`src/rtl/branch_resolve_predict.sv`:
```
// Branch resolution unit with a bimodal branch-history-table predictor.
// Resolves conditional branches one cycle after request, trains a table of
// saturating counters on accepted resolves, and keeps branch/mispredict stats.
module branch_resolve_predict #(
  parameter int XLEN      = 32,
  parameter int BHT_DEPTH = 64,
  parameter int CNT_W     = 2,
  parameter int PC_LSB    = 2
) (
  input  logic            clk,
  input  logic            reset,
  input  logic [XLEN-1:0] lookup_pc,
  output logic            predict_taken,
  input  logic            resolve_valid,
  input  logic            branch,
  input  logic [XLEN-1:0] resolve_pc,
  input  logic [2:0]      funct3,
  input  logic [XLEN-1:0] rs1_val,
  input  logic [XLEN-1:0] rs2_val,
  input  logic            resolve_pred,
  output logic            resolve_done,
  output logic            take_branch,
  output logic            mispredict,
  output logic            illegal_f3,
  output logic [31:0]     branch_count,
  output logic [31:0]     mispredict_count
);

  localparam int IDX_W = $clog2(BHT_DEPTH);
  localparam logic [CNT_W-1:0] CNT_MAX  = '1;
  localparam logic [CNT_W-1:0] CNT_INIT = CNT_W'((1 << (CNT_W - 1)) - 1);

  logic [CNT_W-1:0] bht [BHT_DEPTH];

  logic [IDX_W-1:0] lookup_idx;
  logic [IDX_W-1:0] resolve_idx;
  logic             is_illegal;
  logic             taken;
  logic             resolve_req;
  logic             accept;
  logic             is_mispredict;
  logic [CNT_W-1:0] cnt_cur;
  logic [CNT_W-1:0] cnt_next;

  // Only the index field of each PC is meaningful; fold the rest into a sink.
  logic unused_pc_bits;
  assign unused_pc_bits = ^{lookup_pc, resolve_pc};

  assign lookup_idx  = lookup_pc[PC_LSB +: IDX_W];
  assign resolve_idx = resolve_pc[PC_LSB +: IDX_W];

  // Prediction reads the table before any same-edge update lands.
  always_comb begin
    predict_taken = bht[lookup_idx][CNT_W-1];
  end

  // Branch condition evaluation over the full operand width.
  always_comb begin
    is_illegal = (funct3 == 3'b010) || (funct3 == 3'b011);
    taken      = 1'b0;
    case (funct3)
      3'b000:  taken = (rs1_val == rs2_val);
      3'b001:  taken = (rs1_val != rs2_val);
      3'b100:  taken = ($signed(rs1_val) <  $signed(rs2_val));
      3'b101:  taken = ($signed(rs1_val) >= $signed(rs2_val));
      3'b110:  taken = (rs1_val <  rs2_val);
      3'b111:  taken = (rs1_val >= rs2_val);
      default: taken = 1'b0;
    endcase
  end

  // Request qualification and saturating counter step.
  always_comb begin
    resolve_req   = resolve_valid & branch;
    accept        = resolve_req & ~is_illegal;
    is_mispredict = taken ^ resolve_pred;
    cnt_cur       = bht[resolve_idx];
    cnt_next      = cnt_cur;
    if (taken) begin
      if (cnt_cur != CNT_MAX) cnt_next = cnt_cur + 1'b1;
    end else begin
      if (cnt_cur != '0) cnt_next = cnt_cur - 1'b1;
    end
  end

  // Table training: every accepted resolve writes its own index, so
  // back-to-back updates to one entry chain through the stored value.
  always_ff @(posedge clk or posedge reset) begin
    if (reset) begin
      for (int unsigned i = 0; i < BHT_DEPTH; i++) begin
        bht[i] <= CNT_INIT;
      end
    end else if (accept) begin
      bht[resolve_idx] <= cnt_next;
    end
  end

  // Registered resolve result; outcome flags are gated to accepted requests.
  always_ff @(posedge clk or posedge reset) begin
    if (reset) begin
      resolve_done <= 1'b0;
      take_branch  <= 1'b0;
      mispredict   <= 1'b0;
      illegal_f3   <= 1'b0;
    end else begin
      resolve_done <= resolve_req;
      illegal_f3   <= resolve_req & is_illegal;
      take_branch  <= accept & taken;
      mispredict   <= accept & is_mispredict;
    end
  end

  // Saturating statistics counters.
  always_ff @(posedge clk or posedge reset) begin
    if (reset) begin
      branch_count     <= '0;
      mispredict_count <= '0;
    end else if (accept) begin
      if (branch_count != '1) branch_count <= branch_count + 32'd1;
      if (is_mispredict && (mispredict_count != '1)) begin
        mispredict_count <= mispredict_count + 32'd1;
      end
    end
  end

endmodule

```
`config.mk`:
```
export PLATFORM = asap7
export DESIGN_NAME = branch_resolve_predict
export DESIGN_NICKNAME = d
export VERILOG_FILES = /design/src/rtl/branch_resolve_predict.sv
export SDC_FILE = /design/constraint.sdc
export NUM_CORES = 1
export LEC_CHECK = 0
export ABC_AREA = 1
export BUFFER_PORTS_ARGS = -buffer_cell BUFx2_ASAP7_75t_R
export CORE_MARGIN = 1.5
export CORE_UTILIZATION = 54
export CORNER = BC
export CTS_CLUSTER_DIAMETER = 50
export CTS_CLUSTER_SIZE = 16
export DETAILED_ROUTE_END_ITERATION = 10
export HOLD_SLACK_MARGIN = 15.0
export PLACE_DENSITY = 0.79
export SYNTH_ARGS = -nofsm -noshare
export SYNTH_HDL_FRONTEND = slang
export SYNTH_SLANG_ARGS = --single-unit
```
`constraint.sdc`:
```
# times in ps, capacitances in fF
create_clock -name clk -period 662 [get_ports clk]
set_clock_uncertainty 5 [all_clocks]
set_input_delay 66.2 -clock clk [delete_from_list [all_inputs] [get_ports clk]]
set_output_delay 66.2 -clock clk [all_outputs]
set_load 5 [all_outputs]
```
Yosys cells after proc, flatten, opt, wreduce, memory -nomap -nowiden
Cells that the tools add are included.
- bitwise gates (word level): 9
- shifts and indexed selects: 0
- $lt $le $gt $ge: 7
- muxes and demuxes: 13
- reduce and logical (&&, ||, !) cells: 7
- divide/modulo/power cells: 0
- multiply operators: 0
- equality and inequality tests: 12
- add/sub/neg operators: 4
- operators by type and width (cell ; number):
    $bwmux W128 ; 1
    $add A32 B1 Y32 const B ; 2
    $ge A32 B32 Y1 ; 2
    $lt A32 B32 Y1 ; 2
    $ne A32 B32 Y1 const B ; 2
    $eq A32 B32 Y1 ; 1
    $ne A32 B32 Y1 ; 1
    $bmux W2 S6 ; 2
    $mux W2 ; 8
    $ge A7 B7 Y1 const B ; 2
    $not A6 Y7 ; 2
    $demux W2 S6 ; 1
    $eq A3 B3 Y1 const B ; 4
    $lt A7 B1 Y1 const B ; 1
    $eq A3 B2 Y1 const B ; 2
    $pmux W1 S6 ; 1
    $and A1 B1 Y1 ; 5
    $reduce_and A2 Y1 ; 2
    $eq A3 B1 Y1 const B ; 1
    $logic_not A3 Y1 ; 1
    $add A2 B1 Y2 const B ; 1
    $logic_and A1 B1 Y1 ; 2
    $ne A2 B2 Y1 const B ; 1
    $reduce_bool A2 Y1 ; 1
    other kinds (4) ; 4
- input port bits: 136
- memory bits (read-only): 0
- word-level logic and storage cells: 122
- memories kept: 0
- bits in latches: 0
- bits in registers: 196
- output and inout port bits: 69
- memory bits (writable): 0

Longest topological paths before layout
Gate-level depths: netlist of run 1.
- word-level depth: 8
- depth in mapped cells: 18
- mapped depth without buffers: 17

Worst setup path before layout of run 1
OpenSTA, ideal clock, no wires.
- path kind: input port to flip-flop
- start point: input rs2_val[11]
- end point: register mispredict_count[26]
- setup time: 14.7 ps
- arrival: 292.8 ps
- slack: 349.5 ps
- buffers on the path: 1
- data required time: 642.3 ps
- cell stages on the path: 16
- cells stage by stage: XNOR2x2 > NAND2x1 > NOR2x1 > NAND2x1 > INVx2 > NAND2x2 > INVx1 > AOI21x1 > NOR2x1 > INVx1 > OAI21x1 > NOR2x1 > NAND3x1 > BUFx2 > NAND3x1 > XOR2x2
- cells in the longest elaborated chain, start to end: 5
- elaborated cells between the ends (all ways): 10
- classes of those cells: order compare (4); eq/ne (2); mux (1); bitwise (1); reduce/logical (2)
- ends and longest elaborated chain (what ; RTL line ; source):
    from (decl) ; 19 ; input logic [XLEN-1:0] rs2_val,
    $ge A32 B32 Y1 (tied with other cells) ; 67 ; 3'b111: taken = (rs1_val >= rs2_val);
    $pmux W1 S6 * ; 61 ; case (funct3)
    $xor A1 B1 Y1 * ; 76 ; is_mispredict = taken ^ resolve_pred;
    $logic_and A1 B1 Y1 * ; 120 ; if (is_mispredict && (mispredict_count != '1)) begin
    $reduce_and A2 Y1 (no source line) * ; -- ;
    to (signal assigned) ; 121 ; mispredict_count <= mispredict_count + 32'd1;
    to (decl) ; 26 ; output logic [31:0] mispredict_count
Every way passes the cells marked *; elsewhere a longest branch is shown, timed or not.
A chain may end at the register's enable or synchronous reset.

Final worst setup path of run 1
- start point: input resolve_pc[3]
- end point: register bht[17] in the netlist's numbering
- cells in the longest elaborated chain, start to end: 8
- elaborated cells between the ends (all ways): 17
- classes of those cells: add/sub (2); order compare (2); eq/ne (1); mux (9); bitwise (1); reduce/logical (2)
- ends and longest elaborated chain (what ; RTL line ; source):
    from (decl) ; 16 ; input logic [XLEN-1:0] resolve_pc,
    $not A6 Y7 (not written as such) * ; 77, 94 ;
    $bmux W2 S6 ; 77 ; cnt_cur = bht[resolve_idx];
    $mux W2 (not written as such) (2 in series) ; 77 ;
    $sub A2 B1 Y2 (tied with other cells) ; 82 ; if (cnt_cur != '0) cnt_next = cnt_cur - 1'b1;
    $mux W2 (on tied branches) ; 82, 80 ;
    $mux W2 ; 79 ; if (taken) begin
    $bwmux W128 * ; 94 ; bht[resolve_idx] <= cnt_next;
    to (signal, indexed assignment) ; 94 ;
    to (decl) ; 33 ; logic [CNT_W-1:0] bht [BHT_DEPTH];
Every way passes the cells marked *; elsewhere a longest branch is shown, timed or not. The select of a mux whose other input is x is not followed.

==> reports/metrics.yaml, run 1 <==
status:
  outcome: "finished, final reports clean"
synthesis:
  combinational_family_with_the_most_area_after_synthesis: "simple AND/OR/NAND/NOR gates"
  post_synth.cell_area_avg_um2: 0.123
  yosys.area.top_type: "DFFASRHQNx1_ASAP7_75t_R"
  synth_seq_cells: 196
  synth_xor_area_share_pct: 6.16
  synth.cell_area_um2: 213
  synth-async-reset-ratio_pct: 100
  postSynth.topFlopCell: "DFFASRHQNx1_ASAP7_75t_R"
  post_synth_and_or_nand_nor_area_fraction_pct: 26.3
  yosysTopAreaCellShare_pct: 34.9
  yosys.cell_types.count: 35
  synth_sequential_area_ratio_pct: 34.9
  synthesis.instances: 1736
  synth-compound-area-share_pct: 23.6
  yosysWarningCount: 1
  synth.top_cells.by_area: "DFFASRHQNx1_ASAP7_75t_R (35%), NOR2x1_ASAP7_75t_R (12%), AOI21x1_ASAP7_75t_R (10%)"
  yosys.area_share.adder_pct: 0.123
flow_run:
  max_cap_violations: 0
cts:
  clk_latency_ps: 66
  clock_tree.root_cell: "BUFx4_ASAP7_75t_R"
  clock_tree_from_tritoncts: "built"
  numClockSinks: 196
  ctsHtreeMaxLevel: 4
  cts_buffer_depth: 2
  cts.reportedPaths.clkPinSlew_ps: 15
  tritoncts.num_buffers: 17
  post_cts_resize_count: 0
  cts_setup_buffers: 0
die:
  core-area_um2: 391
  initial_core_util_pct: 54.6
  design.die.area_um2: 523
  num_rows: 73
  chipWidth_um: 22.9
  chipHeight_um: 22.9
  ioPinCount: 205
timing:
  finalCritPeriodShare_pct: 62.2
  unrepaired_setup_endpoints_after_global_routing: "false"
  final_period_minus_worst_setup_slack_ps: 412
  setup-tns-final_ps: 0
  finalHoldViolations: 0
  finalMaxSlewViolations: 0
  timing.fmax_mhz: 2430
  worst_pin_slew_ps: 204
  setup_violations: 0
  relSlewSlack_pct: 36.4
route:
  routed_wire_length_per_instance_um: 1.93
  drc: 0
  postRouteAntennaNets: 0
  dr_wl_m4_um: 442
  vias: 14988
  drt_pass1_iterations: 4
  routed_via_density: 6.76
  wl_m2_um: 1490
  drt-total-wl_um: 4290
  m3RoutedLength_um: 2250
  first_iter_violations: 202
cells_and_area:
  layout.cells.most_common: "INVx1_ASAP7_75t_R"
  post_route_cells_drive_above_1_share_pct: 22.9
  finish.cell_count_without_fillers: 2216
  postLayoutCoreUtil_pct: 61.1
  final_design_area_no_fill_um2: 239
  diodes: 0
  area.growth.synth_to_final_pct: 12.0
  mostFrequentLayoutCells: "INVx1_ASAP7_75t_R (299), NOR2x1_ASAP7_75t_R (281), DFFASRHQNx1_ASAP7_75t_R (196), TIEHIx1_ASAP7_75t_R (196), AOI21x1_ASAP7_75t_R (184)"
  nets: 2193
power:
  p_leak_uw: 0.123
  vdd_drop_max_v: 0.00246
  cellPowerDensity_nw_per_um2: 5340
placement:
  dpl.cell_count: 2180
  place.port_buffers: 152
  dp_hpwl_um: 3090
  place_area_um2: 233
  routabilityCongestion: 0.567
worst_setup_path:
  worstSetupPathType: "in -> reg"
  timing.critical_path.slowest_stage_cell: "BUFx3_ASAP7_75t_R"
  worst-endpoint-required_ps: 702
  worstPathCellList: "BUFx2, INVx1, NAND2x1, INVx1, OA21x2, OA21x2, NOR2x1, AO21x1, AND2x2, NAND3x1, NOR2x1, MAJx2, BUFx3, AOI21x1"
  crit_path_max_incr_delay_ps: 64
  cpLargestDelayFamily: "buffers and inverters"
  timing.critical_path.from_type: "input port"
  count_of_buffer_and_inverter_cells_on_the_critical_path: 4
  critical_path.max_fanout: 38
  worst-endpoint-arrival_ps: 452
  timing.critical_path.to_type: "flip-flop"
global_route:
  track_usage_pct: 10.0
  wire_length_of_the_first_global_routing_pass_um: 6990
  first_global_vias: 14213
  overflow: 0
  grt_start_max_net_pins: 69
worst_hold_path:
  hp-class: "in -> reg"
[synth_stat cells, types with 2 or more instances]
cell type	n
OA21x2_ASAP7_75t_R	73
DFFASRHQNx1_ASAP7_75t_R	196
OAI21x1_ASAP7_75t_R	53
AOI21x1_ASAP7_75t_R	184
INVx2_ASAP7_75t_R	12
AND4x1_ASAP7_75t_R	9
XOR2x2_ASAP7_75t_R	53
XNOR2x2_ASAP7_75t_R	18
XOR2x1_ASAP7_75t_R	4
BUFx6f_ASAP7_75t_R	4
NOR2x2_ASAP7_75t_R	6
AND5x1_ASAP7_75t_R	3
BUFx2_ASAP7_75t_R	32
NAND3x1_ASAP7_75t_R	22
NOR3x1_ASAP7_75t_R	2
XNOR2x1_ASAP7_75t_R	6
AND2x2_ASAP7_75t_R	103
BUFx4f_ASAP7_75t_R	6
INVx1_ASAP7_75t_R	300
BUFx3_ASAP7_75t_R	13
MAJx2_ASAP7_75t_R	2
OR4x1_ASAP7_75t_R	4
AO21x1_ASAP7_75t_R	168
AO221x1_ASAP7_75t_R	2
NAND2x1_ASAP7_75t_R	110
AND3x1_ASAP7_75t_R	55
OA22x2_ASAP7_75t_R	2
NOR2x1_ASAP7_75t_R	281
NAND2x2_ASAP7_75t_R	7
[metrics by stage]
| stage | worst slack [ps] | total power, uW | hold slack (ps) |
|---|---|---|---|
| final | 250 | 1270 | 19.3 |
| after global routing | 248 | 1320 | 16.3 |
| after CTS | 265 | 1280 | 16.2 |
| after detailed placement | 200 | 925 | 34.5 |
| after global placement | 204 | 918 | 34.0 |
| after floorplan | 11.0 | 858 | 33.0 |
[metal layers]
metal | track usage (%) | share of wire [%] | up-vias
M4 | 2.49 | 10 | 103
M2 | 22.4 | 35 | 8168
M1 | - | - | 5888
M6 | 0 | 0 | 0
M5 | 2.23 | 2.5 | 0
M3 | 21.6 | 52 | 829
M7 | 0 | 0 | -
[what timing repair did]
| item | in CTS | in global routing |
|---|---|---|
| setup endpoints to repair | 0 | 0 |
| endpoints found under the hold margin | 2 | 0 |
| hold buffers | 3 | 0 |
[kinds of logic after synthesis]
family | after synthesis
compound gates | 482
xor+xnor | 81
fa+ha+maj | 2
buf+inv | 368
flops | 196
other cells | 1
simple gates | 606
[report_power, final]
part           switching (uW)  internal, uW
clock                     177           179
sequential               48.1           393
combinational             290           188
[worst min-delay path, cell delays in order]
cell	delay, ps
BUFx2_ASAP7_75t_R	12
INVx1_ASAP7_75t_R	9
AND3x1_ASAP7_75t_R	14
[path summary, 6_finish.rpt]
| check | from | to | slack, ps | depth (start not counted) |
|---|---|---|---|---|
| hold / removal | funct3[2] | illegal_f3$_DFF_PP0_ | 19 | 3 |
| min in group asynchronous | reset | resolve_done$_DFF_PP0_ | 31 | 2 |
| max in group asynchronous | reset | bht[106]$_DFFE_PP1P_ | 471 | 3 |
| setup reg to reg | mispredict_count[0]$_DFFE_PP0P_ | mispredict_count[22]$_DFFE_PP0P_ | 285 | 11 |
| hold reg to reg | mispredict_count[20]$_DFFE_PP0P_ | mispredict_count[20]$_DFFE_PP0P_ | 34 | 1 |
| setup / recovery | resolve_pc[3] | bht[17]$_DFFE_PP0P_ | 250 | 14 |
[flip-flops by register name, summed over array words and instances, names as in the netlist]
| name | cells |
|---|---|
| bht | 128 |
| branch_count | 32 |
| mispredict_count | 32 |
| illegal_f3 | 1 |
| mispredict | 1 |
| resolve_done | 1 |
| take_branch | 1 |
[layout make-up]
cell class              count  area (um2)
multi-input cells        1171         120
inverters                 312        13.9
flip-flops and latches    196        74.3
clock buffers              20        3.95
fillers                  2123         152
tie cells                 196        8.57
repair buffers            163        12.3
clock inverters            12        1.53
well taps                 146        4.26
(Power assumes the default switching activity.)
==> run 2, diff against run 1 <==
Settings changed: CORE_UTILIZATION 54 to 60, PLACE_DENSITY 0.79 to 0.83.
Clock period 662 ps to 400 ps, I/O delays scaled along.
==> run 2 against run 1 <==
  * Global-route usage up 1.2 points
  * Power is 66% higher
  * Flip-flop and latch count stayed put
  * Sequential power is 66% higher
  * Die area is 8.7% lower
  * Highest routed layer unchanged
==> reports/metrics.yaml, run 2 (same netlist as run 1, synthesis figures left out) <==
die:
  initial_core_util_pct: 60.9
  ioPinCount: 205
  num_rows: 69
  chipHeight_um: 21.8
  design.die.area_um2: 477
  core-area_um2: 350
  chipWidth_um: 21.8
route:
  first_iter_violations: 261
  wl_m2_um: 1420
  drt_pass1_iterations: 6
  drt-total-wl_um: 4400
  postRouteAntennaNets: 0
  routed_wire_length_per_instance_um: 1.97
  routed_via_density: 6.85
  dr_wl_m4_um: 499
  drc: 0
  m3RoutedLength_um: 2370
  vias: 15288
cells_and_area:
  biggestRegsByFlops: "bht (128), branch_count (32), mispredict_count (32)"
  diodes: 0
  mostFrequentLayoutCells: "INVx1_ASAP7_75t_R (299), NOR2x1_ASAP7_75t_R (281), DFFASRHQNx1_ASAP7_75t_R (196), TIEHIx1_ASAP7_75t_R (196), AOI21x1_ASAP7_75t_R (184)"
  layout.cells.most_common: "INVx1_ASAP7_75t_R"
  post_route_cells_drive_above_1_share_pct: 23.8
  largest-register: "bht"
  area.growth.synth_to_final_pct: 12.7
  nets: 2219
  largest_reg_flops: 128
timing:
  finalHoldViolations: 0
  worst_pin_slew_ps: 138
  setup_violations: 0
  setup-tns-final_ps: 0
  finalCritPeriodShare_pct: 83.2
  final_period_minus_worst_setup_slack_ps: 333
  timing.fmax_mhz: 3000
  finalMaxSlewViolations: 0
  unrepaired_setup_endpoints_after_global_routing: "false"
  relSlewSlack_pct: 57.0
power:
  vdd_drop_max_v: 0.00356
  cellPowerDensity_nw_per_um2: 8800
  p_leak_uw: 0.125
  power_uw: 2110
status:
  outcome: "finished, final reports clean"
worst_setup_path:
  worst_case_reg_to_reg_path_depth: 12
  critical_path.reg2reg.startpoint: "branch_count[5]$_DFFE_PP0P_"
  crit_path_end: "branch_count[8]$_DFFE_PP0P_"
  worstPathCellList: "INVx2, AND4x1, NAND2x1, NOR2x1, AND2x2, AND3x4, AND4x1, AND2x2, AOI21x1, BUFx3, NAND2x1, XOR2x1"
  r2r_setup_slack_ps: 67
  worst-endpoint-required_ps: 447
  worstReg2RegEnd: "branch_count[8]$_DFFE_PP0P_"
  crit_path_max_incr_delay_ps: 51
  timing.critical_path.from_type: "flip-flop"
  timing.critical_path.slowest_stage_cell: "DFFASRHQNx1_ASAP7_75t_R"
  count_of_buffer_and_inverter_cells_on_the_critical_path: 2
  timing.critical_path.depth: 12
  timing.critical_path.to_type: "flip-flop"
  crit_start: "branch_count[5]$_DFFE_PP0P_"
  worst-endpoint-arrival_ps: 380
  cpLargestDelayFamily: "simple AND/OR/NAND/NOR gates"
  worstSetupPathType: "reg -> reg"
  critical_path.max_fanout: 33
placement:
  routabilityCongestion: 0.573
  place.port_buffers: 152
  dp_hpwl_um: 3260
global_route:
  overflow: 0
  wire_length_of_the_first_global_routing_pass_um: 7070
  grt_start_max_net_pins: 67
  first_global_vias: 14426
  track_usage_pct: 11.2
cts:
  clock_tree.root_cell: "BUFx4_ASAP7_75t_R"
  clk_latency_ps: 65
  cts_buffer_depth: 2
  tritoncts.num_buffers: 17
  ctsHtreeMaxLevel: 4
  numClockSinks: 196
  cts.reportedPaths.clkPinSlew_ps: 16
  cts_setup_buffers: 0
  clock_tree_from_tritoncts: "built"
flow_run:
  max_cap_violations: 0
worst_hold_path:
  hp-class: "in -> reg"
-- run 2: changes by cell type in the layout (fill, tap and decap cells not counted), sizes merged --
cell / before / now
CKINVDC: 2 / 0
INV: 322 / 319
BUF: 183 / 212
-- run 2: routing by layer --
metal,track usage [%],part of all wire (%)
M2,24.2,32
M3,25.2,54
M4,2.50,11
M5,2.29,2.6
M6,0,0
M7,0,0
-- run 2: cell type report --
cell class / instances / area (um2)
flip-flops and latches: 196 / 74.3
clock buffers: 23 / 4.33
fillers: 1883 / 110
clock inverters: 7 / 0.569
repair buffers: 189 / 14.7
inverters: 312 / 13.9
multi-input cells: 1171 / 120
well taps: 138 / 4.02
tie cells: 196 / 8.57
-- run 2: what timing repair did --
action,CTS,global route
hold endpoints to repair,42,0
hold buffers,13,0
gates resized for setup,0,0
-- run 2: worst min-delay path by stage --
stage | cells after the start | slack, ps | startpoint | to
2_1_floorplan | 1 | 33 | mispredict_count[20]$_DFFE_PP0P_ | mispredict_count[20]$_DFFE_PP0P_
3_3_place_gp | 1 | 34 | mispredict_count[13]$_DFFE_PP0P_ | mispredict_count[13]$_DFFE_PP0P_
3_5_place_dp | 1 | 35 | mispredict_count[19]$_DFFE_PP0P_ | mispredict_count[19]$_DFFE_PP0P_
4_1_cts | 5 | 16 | funct3[2] | illegal_f3$_DFF_PP0_
5_1_grt | 5 | 17 | funct3[2] | illegal_f3$_DFF_PP0_
6_report | 5 | 19 | funct3[2] | illegal_f3$_DFF_PP0_
-- run 2: stage by stage --
step                      utilization (%)  instance area [um2]  worst slack [ps]  cells  hold slack (ps)
after global routing                 68.6                  240              55.7   2232             16.6
after global placement               66.9                  234              56.9   2189             34.0
after detailed placement             66.9                  234              54.1   2189             34.5
final                                68.6                  240              67.0   2232             19.0
after CTS                            68.6                  240              70.2   2232             15.9
after floorplan                         -                  222              61.5   1931             33.0
-- run 2: where the power goes --
part / switching [uW] / leakage (uW) / internal (uW)
clock network: 270 / 0.00446 / 308
logic: 484 / 0.100 / 321
registers: 80.8 / 0.0209 / 649
total: 835 / 0.125 / 1280
-- run 2: tightest hold or removal path, cell delays in order --
cell and delay (ps):
BUFx2_ASAP7_75t_R 10, BUFx2_ASAP7_75t_R 14, INVx1_ASAP7_75t_R 10, AND3x1_ASAP7_75t_R 13, BUFx2_ASAP7_75t_R 12
==> run 3, diff against run 2 <==
Settings changed: CORE_UTILIZATION 60 to 54, PLACE_DENSITY 0.83 to 0.79.
Clock period 400 ps to 280 ps, I/O delays scaled along.
==> run 3 against run 2 <==
  * The run now ends with negative setup slack unresolved
  * Flip-flop and latch count stayed put
  * Clock power is 48% higher
  * Worst setup slack worse by 82 ps
  * Via count is 4.1% higher
  * Critical path type is now reg -> out
  * Largest power group unchanged
==> reports/metrics.yaml, run 3 (same netlist as run 1, synthesis figures left out) <==
cells_and_area:
  layout.cells.most_common: "INVx1_ASAP7_75t_R"
  biggestRegsByFlops: "bht (128), branch_count (32), mispredict_count (32)"
  postLayoutCoreUtil_pct: 66.1
  area_of_combinational_cells_with_multiple_inputs_um2: 121
  post_route_cells_drive_above_1_share_pct: 30.1
  largest-register: "bht"
  nFillCells: 2010
  area.growth.synth_to_final_pct: 21.1
  nets: 2373
  diodes: 0
  mostFrequentLayoutCells: "INVx1_ASAP7_75t_R (297), NOR2x1_ASAP7_75t_R (266), DFFASRHQNx1_ASAP7_75t_R (196), TIEHIx1_ASAP7_75t_R (196), AOI21x1_ASAP7_75t_R (184)"
  regArea_um2: 74.3
  largest_reg_flops: 128
worst_setup_path:
  worst-endpoint-required_ps: 247
  timing.critical_path.to_type: "output pin"
  cpMostUsedCell: "OA21x2_ASAP7_75t_R"
  cpLargestDelayFamily: "compound AO/OA/AOI/OAI gates"
  timing.critical_path.slowest_stage_cell: "DFFASRHQNx1_ASAP7_75t_R"
  worstPathCellList: "INVx1, OA21x2, OA21x2, AO21x1, OA21x2, OA21x2, NOR2x1, AO221x1, NAND2x1, BUFx3"
  count_of_buffer_and_inverter_cells_on_the_critical_path: 2
  critical_path.max_fanout: 2
  crit_path_max_incr_delay_ps: 45
  worstSetupPathType: "reg -> out"
  timing.critical_path.from_type: "flip-flop"
  worst-endpoint-arrival_ps: 262
global_route:
  track_usage_pct: 10.5
  overflow: 0
  groute.layer.m3.usage_pct: 23.3
  first_global_vias: 15070
  grt_util_m4_pct: 2.52
  grtUsagem2_pct: 22.8
  grt_start_max_net_pins: 49
  wire_length_of_the_first_global_routing_pass_um: 7320
  most_crowded_layer_after_global_routing: "M3"
power:
  power.clock.fraction_pct: 26.6
  power_report.internal_total_uw: 1980
  vdd_drop_max_v: 0.00611
  power_uw: 3220
  reported_net_switching_power_uw: 1240
  power.sequential.fraction_pct: 32.5
  p_comb_share_pct: 40.9
  cellPowerDensity_nw_per_um2: 12500
  p_leak_uw: 0.143
  netSwitchingFraction_pct: 38.5
die:
  core-area_um2: 391
  chipHeight_um: 22.9
  initial_core_util_pct: 54.6
  ioPinCount: 205
  chipWidth_um: 22.9
  design.die.area_um2: 523
  num_rows: 73
flow_run:
  max_cap_violations: 0
timing:
  timing.final.ws_setup_ps: -14.9
  final_period_minus_worst_setup_slack_ps: 295
  finalMaxSlewViolations: 0
  finalHoldViolations: 0
  relSlewSlack_pct: 69.5
  setup_violations: 21
  worst_pin_slew_ps: 97.6
  timing.fmax_mhz: 3390
  finalCritPeriodShare_pct: 105
  setup-tns-final_ps: -118
  unrepaired_setup_endpoints_after_global_routing: "true"
route:
  first_iter_violations: 307
  postRouteAntennaNets: 0
  routed_via_density: 6.65
  vias: 15921
  routed_wire_length_per_instance_um: 1.90
  drc: 0
  drt-total-wl_um: 4550
  drt_pass1_iterations: 4
cts:
  numClockSinks: 196
  clock_tree_from_tritoncts: "built"
  tritoncts.num_buffers: 17
  ctsHtreeMaxLevel: 4
  clk_latency_ps: 65
  cts.reportedPaths.clkPinSlew_ps: 16
  clock_tree.root_cell: "BUFx4_ASAP7_75t_R"
  cts_buffer_depth: 2
placement:
  dp_hpwl_um: 3460
  place.port_buffers: 152
  routabilityCongestion: 0.573
worst_hold_path:
  hp-class: "in -> reg"
status:
  outcome: "complete, but fails checks"
  violations: "negative setup slack"
## run 3: repair_timing
action                                  4_1_cts  5_1_grt
hold endpoints to repair                     50        0
hold buffers                                 20        0
pin swaps                                     1        8
setup buffers                                 6       12
gates cloned                                  0        4
endpoints found under the setup margin       17       33
resized for setup                             1       33
## run 3: power by group through the flow
stage                     sequential [uW]  combinational (uW)  clock [uW]
final                                1040                1320         857
after global routing                 1050                1370         893
after CTS                            1040                1290         861
after detailed placement             1050                1260           0
after global placement               1050                1250           0
after floorplan                      1050                 971           0
## run 3: final cells by class
type,instances,area share [%]
multi-input combinational,1172,47.1
clock inverter,6,0.192
timing repair buffer,342,11.8
clock buffer,25,1.80
tie,196,3.32
inverter,312,5.38
sequential,196,28.8
tap,146,1.65
## run 3: through the flow
stage | hold slack, ps | cell area (um2) | instances | worst slack, ps
floorplan | 22.3 | 222 | 1931 | -14.7
global placement | 33.9 | 248 | 2322 | -20.2
detailed placement | 34.6 | 248 | 2322 | -23.4
CTS | 15.3 | 255 | 2379 | -13.6
global route | 15.8 | 258 | 2395 | -21.9
finish | 19.5 | 258 | 2395 | -14.9
## run 3: routing by layer
metal  share of wire, %  vias to the layer above  wire length [um]
M2                   34                     8624              1560
M5                  2.5                        0               115
M4                   10                      120               470
M7                    0                        -                 0
M1                    -                     6250                 -
M3                   53                      927              2400
M6                    0                        0                 0
## run 3: tightest hold or removal path, cell delays in order
cell                delay [ps]
BUFx2_ASAP7_75t_R           10
BUFx2_ASAP7_75t_R           12
BUFx2_ASAP7_75t_R           12
AND2x2_ASAP7_75t_R          13
BUFx2_ASAP7_75t_R           12
BUFx2_ASAP7_75t_R           14
## run 3: worst paths after layout
kind                                                       start                          endpoint  slack, ps  depth (start not counted)
max in group asynchronous                                  reset               bht[62]$_DFFE_PP1P_        161                          7
worst min-delay path                                      branch            resolve_done$_DFF_PP0_         19                          6
worst min register to register  mispredict_count[19]$_DFFE_PP0P_  mispredict_count[19]$_DFFE_PP0P_         35                          1
worst max register to register       branch_count[6]$_DFFE_PP0P_      branch_count[15]$_DFFE_PP0P_         -9                         13
min in group asynchronous                                  reset              bht[116]$_DFFE_PP1P_         24                          6
worst max-delay path                        bht[113]$_DFFE_PP0P_                     predict_taken        -15                         10
